File: config.mk
export PLATFORM = ihp-sg13g2
export DESIGN_NAME = timer_bus_slave
export DESIGN_NICKNAME = d
export VERILOG_FILES = /design/src/rtl/timer_bus_slave.sv
export SDC_FILE = /design/constraint.sdc
export NUM_CORES = 1
export LEC_CHECK = 0
export BUFFER_PORTS_ARGS = -buffer_cell sg13g2_buf_4
export CAP_MARGIN = 30
export CELL_PAD_IN_SITES_DETAIL_PLACEMENT = 1
export CELL_PAD_IN_SITES_GLOBAL_PLACEMENT = 2
export CORE_MARGIN = 24
export CORE_UTILIZATION = 41
export DETAILED_ROUTE_END_ITERATION = 12
export HOLD_SLACK_MARGIN = 0.1
export PLACE_DENSITY_LB_ADDON = 0.05
export SYNTH_ARGS = -nofsm -noshare
export SYNTH_HDL_FRONTEND = slang
export SYNTH_SLANG_ARGS = --single-unit
File: constraint.sdc
create_clock -name clk -period 4.2 [get_ports clk]
set_input_delay 0.42 -clock clk [delete_from_list [all_inputs] [get_ports clk]]
set_output_delay 0.42 -clock clk [all_outputs]
set_load 0.005 [all_outputs]
File: src/rtl/timer_bus_slave.sv
// SoC timer bus slave: single-beat req/gnt register access and a 32-bit down-counter
// with one-shot / auto-reload modes, sticky expiry flag and level interrupt.
module timer_bus_slave #(
  parameter int unsigned P_ADDR_WIDTH = 8,
  parameter int unsigned P_DATA_WIDTH = 32
) (
  input  logic                    clk,
  input  logic                    reset,
  input  logic                    req,
  output logic                    gnt,
  input  logic [P_ADDR_WIDTH-1:0] addr,
  input  logic [P_DATA_WIDTH-1:0] wdata,
  input  logic                    write_en,
  output logic [P_DATA_WIDTH-1:0] rdata,
  output logic                    irq
);

  localparam int unsigned L_CTRL_W = 3;
  localparam int unsigned L_EN     = 0;
  localparam int unsigned L_RELOAD = 1;
  localparam int unsigned L_IRQ_EN = 2;

  localparam logic [P_ADDR_WIDTH-1:0] L_ADDR_CTRL   = P_ADDR_WIDTH'(8'h00);
  localparam logic [P_ADDR_WIDTH-1:0] L_ADDR_LOAD   = P_ADDR_WIDTH'(8'h04);
  localparam logic [P_ADDR_WIDTH-1:0] L_ADDR_STATUS = P_ADDR_WIDTH'(8'h08);
  localparam logic [P_ADDR_WIDTH-1:0] L_ADDR_COUNT  = P_ADDR_WIDTH'(8'h0C);

  typedef enum logic {
    S_IDLE  = 1'b0,
    S_GRANT = 1'b1
  } state_e;

  state_e                  state_q, state_d;
  logic                    gnt_q, gnt_d;
  logic [P_DATA_WIDTH-1:0] rdata_q, rdata_d;
  logic [L_CTRL_W-1:0]     ctrl_q, ctrl_d;
  logic [P_DATA_WIDTH-1:0] load_q, load_d;
  logic                    expired_q, expired_d;
  logic [P_DATA_WIDTH-1:0] count_q, count_d;

  logic                    accept;
  logic                    wr_ctrl, wr_load, wr_status;
  logic                    en_rise, expiry;
  logic [P_DATA_WIDTH-1:0] rd_mux;

  // Register read mux; reflects state before this edge's updates
  always_comb begin
    rd_mux = '0;
    case (addr)
      L_ADDR_CTRL:   rd_mux = P_DATA_WIDTH'(ctrl_q);
      L_ADDR_LOAD:   rd_mux = load_q;
      L_ADDR_STATUS: rd_mux = P_DATA_WIDTH'(expired_q);
      L_ADDR_COUNT:  rd_mux = count_q;
      default:       rd_mux = '0;
    endcase
  end

  always_comb begin
    accept    = (state_q == S_IDLE) && req;
    wr_ctrl   = accept && write_en && (addr == L_ADDR_CTRL);
    wr_load   = accept && write_en && (addr == L_ADDR_LOAD);
    wr_status = accept && write_en && (addr == L_ADDR_STATUS);
    en_rise   = wr_ctrl && wdata[L_EN] && !ctrl_q[L_EN];
    expiry    = !en_rise && ctrl_q[L_EN] && (count_q == '0);
  end

  // Handshake FSM plus counter/register next-state
  always_comb begin
    state_d   = state_q;
    gnt_d     = 1'b0;
    rdata_d   = '0;
    ctrl_d    = ctrl_q;
    load_d    = load_q;
    expired_d = expired_q;
    count_d   = count_q;

    case (state_q)
      S_IDLE: begin
        if (req) begin
          state_d = S_GRANT;
          gnt_d   = 1'b1;
          if (!write_en) begin
            rdata_d = rd_mux;
          end
        end
      end
      S_GRANT: state_d = S_IDLE;
      default: state_d = S_IDLE;
    endcase

    if (wr_status && wdata[0]) begin
      expired_d = 1'b0;
    end

    if (en_rise) begin
      count_d = load_q;
    end else if (ctrl_q[L_EN]) begin
      if (count_q != '0) begin
        count_d = count_q - P_DATA_WIDTH'(1);
      end else begin
        expired_d = 1'b1;
        if (ctrl_q[L_RELOAD]) begin
          count_d = load_q;
        end else begin
          ctrl_d[L_EN] = 1'b0;
        end
      end
    end

    // A bus write to CTRL overrides the one-shot auto-clear of EN
    if (wr_ctrl) begin
      ctrl_d = wdata[L_CTRL_W-1:0];
    end
    if (wr_load) begin
      load_d = wdata;
    end
  end

  always_ff @(posedge clk) begin
    if (reset) begin
      state_q   <= S_IDLE;
      gnt_q     <= 1'b0;
      rdata_q   <= '0;
      ctrl_q    <= '0;
      load_q    <= '0;
      expired_q <= 1'b0;
      count_q   <= '0;
    end else begin
      state_q   <= state_d;
      gnt_q     <= gnt_d;
      rdata_q   <= rdata_d;
      ctrl_q    <= ctrl_d;
      load_q    <= load_d;
      expired_q <= expired_d;
      count_q   <= count_d;
    end
  end

  assign gnt   = gnt_q;
  assign rdata = rdata_q;
  assign irq   = expired_q & ctrl_q[L_IRQ_EN];

  logic unused_expiry;
  assign unused_expiry = expiry;

endmodule

==> results.yml, run 1 <==
critical_path:
  reg2reg_to: "count_q[14]"
  r2r_start: "count_q[0]"
  worst_path_max_delay_cell: "nand4_1"
  crit_cells: 7
  worstPathRequired_ps: 4370
  r2r_cells: 7
  arrival_ps: 2340
  timing.critical_path.from: "count_q[0]"
  crit_chain: "nor4_2, and4_1, nand4_1, nand2_1, buf_1, a22oi_1, o21ai_1"
  critPathTopFamily: "simple AND/OR/NAND/NOR gates"
  crit_type: "reg2reg"
  critical_path.endpoint_type: "flop"
  cp-endpoint: "count_q[14]"
  path_buf_inv: 1
  startpoint_type: "flop"
  critPathMaxFanout: 8
  slowest_delay_ps: 370
  r2r_slack_ps: 2030
route:
  route.antenna.remaining_nets: 0
  via_per_inst: 6.05
  drt_iter0_markers: 229
  finalWirelength_mm: 23.6
  wl_metal4_um: 265
  drc: 0
  wl_per_cell_um: 29.3
  dr.pass1.iters: 4
  wl_metal3_mm: 10.8
  vias: 4879
  metal2_length_mm: 12.6
timing:
  drv_fanout: 1
  max_freq_mhz: 460
  holdWs_ps: 280
  rsz0062_at_grt: "false"
  worst_slew_pin_slew_ps: 488
  finalCritPeriodShare_pct: 51.7
  slew_headroom_pct: 80.5
  period_minus_slack_ps: 2170
  timing.final.ws_setup_ps: 2030
  slew_viol_final: 0
  hold_violations: 0
  fin_setup_tns_ps: 0
  finalClockSkew_ps: 2.32
  setup_violations: 0
power:
  pwr-share-comb_pct: 2.3
  powerDensity_mw_per_mm2: 184
  internal-power_mw: 1.90
  sw_frac_of_total_pct: 14.7
  seq_power_share_pct: 58.3
  power.switching_uw: 328
  peakVddDrop_uv: 7300
  power_frac_clock_pct: 39.4
  total_leakage_power_nw: 697
layout:
  nNetsFinal: 842
  fillers: 1581
  antenna_cells: 0
  fin_area_mm2: 0.0121
  syn_to_final_growth_pct: 23.2
  drive_gt1_share_pct: 13.3
floorplan:
  die_y_um: 203
  core-area_mm2: 0.0234
  start_util_pct: 42.1
  well_tap_count: 0
  die_x_um: 203
  row_count: 40
  fp.dieArea_mm2: 0.0412
  boundaryPins: 78
synth:
  yosys.cell_types.count: 36
  synth-xor-area-share_pct: 0
  synth-simple-area-share_pct: 23.1
  syn_area_mm2: 0.00985
  syn-instance-count: 613
  synth_seq_cells: 101
  synthMuxAreaShare_pct: 0.553
  synth_top_area_share_pct: 50.3
  synth_top_cell_by_area: "dfrbpq_1"
  synth_comb_area_leader: "simple AND/OR/NAND/NOR gates"
  synth_compound_area_share_pct: 17.9
  synth_warnings: 1
  yosysSeqAreaShare_pct: 50.3
  avgSynthCellArea_um2: 16.1
  synth_area_leaders: "dfrbpq_1 (50%), a22oi_1 (5.8%), nand2_1 (5.8%)"
placement:
  finalWeightedCongestion: 0.532
  hpwl_mm: 19.0
  portBuffers: 77
  pre_cts_ws_ps: 1940
  place_area_mm2: 0.0113
clocking:
  post_cts_resized: 0
  clockBufferDepth: 2
  hold_buffers: 0
  cts_sinks: 101
  root_buffer: "buf_8"
  cts_buffers: 17
  tritoncts: "done"
  clk_latency_ps: 300
  postCtsSetupBuffers: 0
  htreeDepth: 4
  cts.clk_slew.worst_paths_ps: 30
global_route:
  antenna_found_initial: 0
  grt_pass1_vias: 5301
  gr-usage-all-layers_pct: 7.84
  grt.metal3_usage_pct: 12.6
  busiest_layer: "Metal2"
  grt_max_degree: 17
  grt_first_pass_wirelength_mm: 37.2
  use_metal4_pct: 0
  grt.overflow.total: 0
  metal2_usage_pct: 19.5
min_path:
  min_path_type: "in2reg"
  hp-start: "req"
job:
  timing.max_cap.violations: 0
status:
  failed_checks: "max-fanout violations"
  status: "finished with violations"
==> layout make-up <==
type / instances / area, µm² / share of cell area [%]
flip-flops and latches: 101 / 4950 / 40.8
multi-input cells: 437 / 4090 / 33.7
repair buffers: 127 / 1480 / 12.2
clock buffers: 17 / 749 / 6.18
tie cells: 101 / 733 / 6.04
inverters: 13 / 70.8 / 0.583
clock inverters: 11 / 59.9 / 0.493
==> placed cells by master, fill, tap and decap left out, types with 4 or more instances in the layout <==
master,count
tiehi,101
and2_1,14
a22oi_1,53
buf_1,50
nand3_1,13
nor4_1,12
nor4_2,5
a21oi_1,55
nand3b_1,4
nor3_1,12
a21o_1,10
buf_16,16
o21ai_1,55
dfrbpq_1,101
nand4_1,13
nor2b_1,16
nor2_1,62
nand2b_1,8
and3_1,4
buf_4,77
inv_1,24
nand2_1,79
==> metrics by stage <==
stage	instances	util [%]	power [mW]
final	807	51.9	2.23
after global routing	807	51.9	2.29
after CTS	807	51.9	2.25
after detailed placement	779	48.5	1.36
after global placement	779	48.5	1.36
after floorplan	713	-	1.34
==> routing by layer <==
| metal | part of all wire (%) | vias to the layer above |
|---|---|---|
| Metal5 | 0 | - |
| Metal4 | 1.1 | 0 |
| Metal3 | 46 | 57 |
| Metal2 | 53 | 2309 |
| Metal1 | - | 2513 |
==> synthesized netlist by cell type <==
master and instances:
nor2_1 62, nand2_1 79, a21o_1 10, nand3b_1 4
buf_4 3, nand2b_1 8, a21oi_1 55, a21oi_2 1
nor3_2 3, nand2b_2 1, tiehi 1, inv_1 13
and2_1 14, buf_16 1, or4_1 3, a221oi_1 3
nor4_2 5, or3_1 1, nor2b_1 16, nand3_1 13
a22oi_1 53, dfrbpq_1 101, and3_2 1, buf_1 37
or2_1 2, nor2_2 1, nor4_1 12, o21ai_1 55
buf_8 13, and3_1 4, nand2_2 1, buf_2 7
nand4_1 13, and4_1 2, nor3_1 12, mux2_1 3
==> registers in the layout, summed over array words and instances (netlist names) <==
register / count
count_q: 32
ctrl_q: 3
expired_q: 1
load_q: 32
rdata: 32
state_q: 1
==> power groups by stage <==
stage | clock network (mW) | logic [mW] | registers [mW]
final | 0.880 | 0.0508 | 1.30
after CTS | 0.897 | 0.0494 | 1.30
after floorplan | 0 | 0.0207 | 1.31
after global placement | 0 | 0.0489 | 1.31
after global routing | 0.931 | 0.0566 | 1.30
after detailed placement | 0 | 0.0492 | 1.32
==> worst register-to-register path, stage by stage, from the launching register on <==
cell	delay [ps]
dfrbpq_1	230
nor4_2	280
and4_1	320
nand4_1	370
nand2_1	350
buf_1	240
a22oi_1	130
o21ai_1	120
==> how the worst min path moves through the flow <==
stage / end / cells past startpoint
after floorplan: state_q / 1
after global placement: state_q / 1
after detailed placement: state_q / 1
after CTS: state_q / 3
after global routing: state_q / 3
final: state_q / 3
==> cells by family after synthesis <==
logic type | count (synthesis)
AO/OA/AOI/OAI | 177
buffers and inverters | 74
flip-flops | 101
multiplexers | 3
other | 1
AND/OR/NAND/NOR | 257
Note: power is estimated with default switching activity, not from simulation.
==> inputs of run 2 (changes only) <==
- CORE_UTILIZATION: 41 -> 38
- clock period: 4.2 -> 2.25 ns (I/O delays scaled with it)
==> run 2 against run 1 <==
Against the previous run: the run still ends with max-fanout violations unresolved; cell count rose by 5.5%; power rose by 89%; die area rose by 6.0%; utilization fell by 0.52 points; worst setup slack got worse by 1700 ps; sequential cell count did not move; routed wire length rose by 3.0%; design area rose by 5.6%; sequential power rose by 87%.
==> results.yml, run 2 (synthesis gave the netlist of run 1 again) <==
job:
  timing.max_cap.violations: 0
route:
  vias: 4944
  via_per_inst: 5.81
  wl_metal3_mm: 11.2
  dr.pass1.iters: 4
  drc: 0
  route.antenna.remaining_nets: 0
  drt_iter0_markers: 192
  wl_per_cell_um: 28.6
  metal2_length_mm: 12.7
  wl_metal4_um: 369
  finalWirelength_mm: 24.4
floorplan:
  row_count: 41
  well_tap_count: 0
  boundaryPins: 78
  start_util_pct: 39.5
  die_y_um: 209
  core-area_mm2: 0.0249
  die_x_um: 209
  fp.dieArea_mm2: 0.0437
clocking:
  cts.clk_slew.worst_paths_ps: 30
  cts_buffers: 17
  tritoncts: "done"
  clockBufferDepth: 2
  htreeDepth: 4
  cts_sinks: 101
  clk_latency_ps: 300
  post_cts_resized: 0
  root_buffer: "buf_8"
timing:
  finalCritPeriodShare_pct: 87.3
  worst_slew_pin_slew_ps: 351
  timing.final.ws_setup_ps: 287
  drv_fanout: 1
  slew_headroom_pct: 86.0
  period_minus_slack_ps: 1960
  max_freq_mhz: 509
  hold_violations: 0
  finalClockSkew_ps: 5.27
  holdWs_ps: 222
  rsz0062_at_grt: "false"
  setup_violations: 0
  fin_setup_tns_ps: 0
  slew_viol_final: 0
power:
  powerDensity_mw_per_mm2: 329
  peakVddDrop_uv: 6110
  total_leakage_power_nw: 758
  finalPower_mw: 4.21
global_route:
  antenna_found_initial: 0
  grt_pass1_vias: 5493
  grt_first_pass_wirelength_mm: 38.5
  grt.overflow.total: 0
  grt_max_degree: 17
  gr-usage-all-layers_pct: 7.55
status:
  failed_checks: "max-fanout violations"
  status: "finished with violations"
layout:
  nNetsFinal: 886
  finalNonFillerCells: 851
  antenna_cells: 0
  fin_area_mm2: 0.0128
  syn_to_final_growth_pct: 30.1
  multi_input_area_mm2: 0.00409
  utilization_pct: 51.4
  fillers: 1691
  regArea_mm2: 0.00495
  final_cell_mix: "dfrbpq_1 (101), tiehi (101), nand2_1 (79)"
  drive_gt1_share_pct: 12.8
critical_path:
  startpoint_type: "input pin"
  worst_path_max_delay_cell: "dlygate4sd3_1"
  cpMostUsedCell: "buf_1"
  crit_type: "in2reg"
  arrival_ps: 2120
  crit_chain: "dlygate4sd3_1, buf_4, nand3b_1, nor4_2, and2_1, a21o_1, buf_1, buf_1, o21ai_1, a221oi_1"
  critical_path.endpoint_type: "flop"
  worstPathRequired_ps: 2410
  critPathMaxFanout: 8
  slowest_delay_ps: 350
placement:
  hpwl_mm: 19.1
  dp.cells: 784
  finalWeightedCongestion: 0.521
  pre_cts_ws_ps: 342
  portBuffers: 77
  place_area_mm2: 0.0114
min_path:
  min_path_type: "in2reg"
-- run 2: cell count changes in the layout (fill, tap and decap cells not counted) --
| cell | previous run | this run |
|---|---|---|
| buf_2 | 0 | 2 |
| dlygate4sd3_1 | 0 | 39 |
| buf_1 | 50 | 53 |
-- run 2: path summary, 6_finish.rpt --
kind	start	endpoint	slack, ps	cells past startpoint
worst max-delay path	req	count_q[15]	290	10
worst min-delay path	write_en	rdata[1]	220	3
worst max register to register	count_q[0]	count_q[2]	340	8
worst min register to register	state_q	state_q	300	1
-- run 2: power breakdown --
group          internal [mW]  switching, mW
Combinational         0.0747         0.0560
Sequential              2.43       0.000744
Clock                   1.08          0.567
-- run 2: layout make-up --
| type | count | area share (%) |
|---|---|---|
| Tie cell | 101 | 5.72 |
| Multi-Input combinational cell | 437 | 32.0 |
| Timing Repair Buffer | 171 | 16.8 |
| Inverter | 13 | 0.552 |
| Sequential cell | 101 | 38.6 |
| Clock inverter | 11 | 0.467 |
| Clock buffer | 17 | 5.85 |
-- run 2: what timing repair did --
action                                 in CTS  in global routing
endpoints found under the hold margin      34                  0
setup buffers                               0                  0
hold buffers                               39                  0
-- run 2: critical path: cells and delay by family --
| kind | cells | cell delay [ps] |
|---|---|---|
| buf+inv | 4 | 840 |
| simple gates | 3 | 720 |
| compound gates | 3 | 340 |
-- run 2: metal layers --
metal   track usage, %  part of all wire (%)  up-vias
Metal2            18.3                    52     2278
Metal5               0                     0        -
Metal4          0.0393                   1.5        0
Metal1               -                     -     2600
Metal3            12.5                    46       66
==> inputs of run 3 (changes only) <==
- MAX_ROUTING_LAYER: default -> Metal4
==> run 3 against run 2 <==
Against the previous run: the run still ends with max-fanout violations unresolved; sequential share of layout area did not move; clock power hardly changed; global-route usage up 2.9 points; worst setup slack lost 14 ps; largest power group unchanged.
==> results.yml, run 3 (synthesis gave the netlist of run 1 again) <==
layout:
  fillers: 1691
  utilization_pct: 51.4
  regArea_mm2: 0.00495
  multi_input_area_mm2: 0.00409
  syn_to_final_growth_pct: 30.1
  drive_gt1_share_pct: 12.8
  nNetsFinal: 886
  final_cell_mix: "dfrbpq_1 (101), tiehi (101), nand2_1 (79)"
  antenna_cells: 0
  fin_area_mm2: 0.0128
timing:
  finalClockSkew_ps: 4.13
  drv_fanout: 1
  slew_headroom_pct: 85.7
  rsz0062_at_grt: "false"
  worst_slew_pin_slew_ps: 358
  max_freq_mhz: 506
  slew_viol_final: 0
  holdWs_ps: 219
  setup_violations: 0
  fin_setup_tns_ps: 0
  hold_violations: 0
  period_minus_slack_ps: 1980
  finalCritPeriodShare_pct: 87.9
critical_path:
  worst_path_max_delay_cell: "dlygate4sd3_1"
  r2r_cells: 8
  worstPathRequired_ps: 2410
  startpoint_type: "input pin"
  critical_path.endpoint_type: "flop"
  arrival_ps: 2140
  cpMostUsedCell: "buf_1"
  crit_chain: "dlygate4sd3_1, buf_4, nand3b_1, nor4_2, and2_1, a21o_1, buf_1, buf_1, o21ai_1, a221oi_1"
  timing.critical_path.from: "req"
  slowest_delay_ps: 350
  critPathMaxFanout: 8
  crit_type: "in2reg"
  r2r_start: "count_q[0]"
route:
  dr.pass1.iters: 4
  route.antenna.remaining_nets: 0
  drc: 0
  via_per_inst: 5.82
  metal2_length_mm: 12.8
  drt_iter0_markers: 197
  wl_metal4_um: 351
  finalWirelength_mm: 24.4
  wl_metal3_mm: 11.2
  vias: 4950
  wl_per_cell_um: 28.7
power:
  peakVddDrop_uv: 6110
  finalPower_mw: 4.21
  powerDensity_mw_per_mm2: 329
  total_leakage_power_nw: 758
clocking:
  cts.clk_slew.worst_paths_ps: 30
  htreeDepth: 4
  post_cts_resized: 0
  cts_buffers: 17
  clk_latency_ps: 300
  cts_sinks: 101
  root_buffer: "buf_8"
  clockBufferDepth: 2
  tritoncts: "done"
status:
  status: "finished with violations"
  failed_checks: "max-fanout violations"
floorplan:
  die_x_um: 209
  die_y_um: 209
  row_count: 41
  start_util_pct: 39.5
  well_tap_count: 0
  fp.dieArea_mm2: 0.0437
  core-area_mm2: 0.0249
  boundaryPins: 78
global_route:
  grt_max_degree: 17
  grt_pass1_vias: 5527
  grt.overflow.total: 0
  grt_first_pass_wirelength_mm: 38.6
  gr-usage-all-layers_pct: 10.4
  antenna_found_initial: 0
job:
  timing.max_cap.violations: 0
placement:
  place_area_mm2: 0.0114
  finalWeightedCongestion: 0.645
  portBuffers: 77
  hpwl_mm: 19.1
min_path:
  min_path_type: "in2reg"
  hold_depth: 3
  hp-start: "write_en"
## run 3: area by class of cell
type | count | area share (%)
flip-flops and latches | 101 | 38.6
multi-input cells | 437 | 32.0
repair buffers | 171 | 16.8
clock buffers | 17 | 5.85
tie cells | 101 | 5.72
inverters | 13 | 0.552
clock inverters | 11 | 0.467
## run 3: path summary, 6_finish.rpt
check,end,slack (ps)
max,count_q[15],270
min,rdata[2],220
max reg2reg,count_q[2],330
min reg2reg,state_q,300
## run 3: worst max-delay path: cells and delay by family
family	cells	cell delay (ps)
buf+inv	4	860
simple gates	3	710
compound gates	3	340
## run 3: routing by layer
layer   share of wire (%)  GRT usage [%]  up-vias
Metal1                  -              -     2600
Metal2                 53           18.3     2298
Metal3                 46           12.4       52
Metal4                1.4         0.0393        0
Metal5                  0              -        -
## run 3: what timing repair did
item,4_1_cts,5_1_grt
setup buffers,0,0
endpoints found under the setup margin,0,0
hold buffers,39,0
endpoints found under the hold margin,34,0
## run 3: stage by stage
stage / setup slack [ps] / cells
2_1_floorplan: 750 / 713
3_3_place_gp: 418 / 784
3_5_place_dp: 342 / 784
4_1_cts: 325 / 851
5_1_grt: 154 / 851
6_report: 273 / 851
## run 3: report_power, final
part	internal (mW)	switching [mW]	total, mW
Sequential	2.43	0.000742	2.43
Combinational	0.0747	0.0559	0.131
Clock	1.08	0.568	1.65
Total	3.59	0.625	4.21
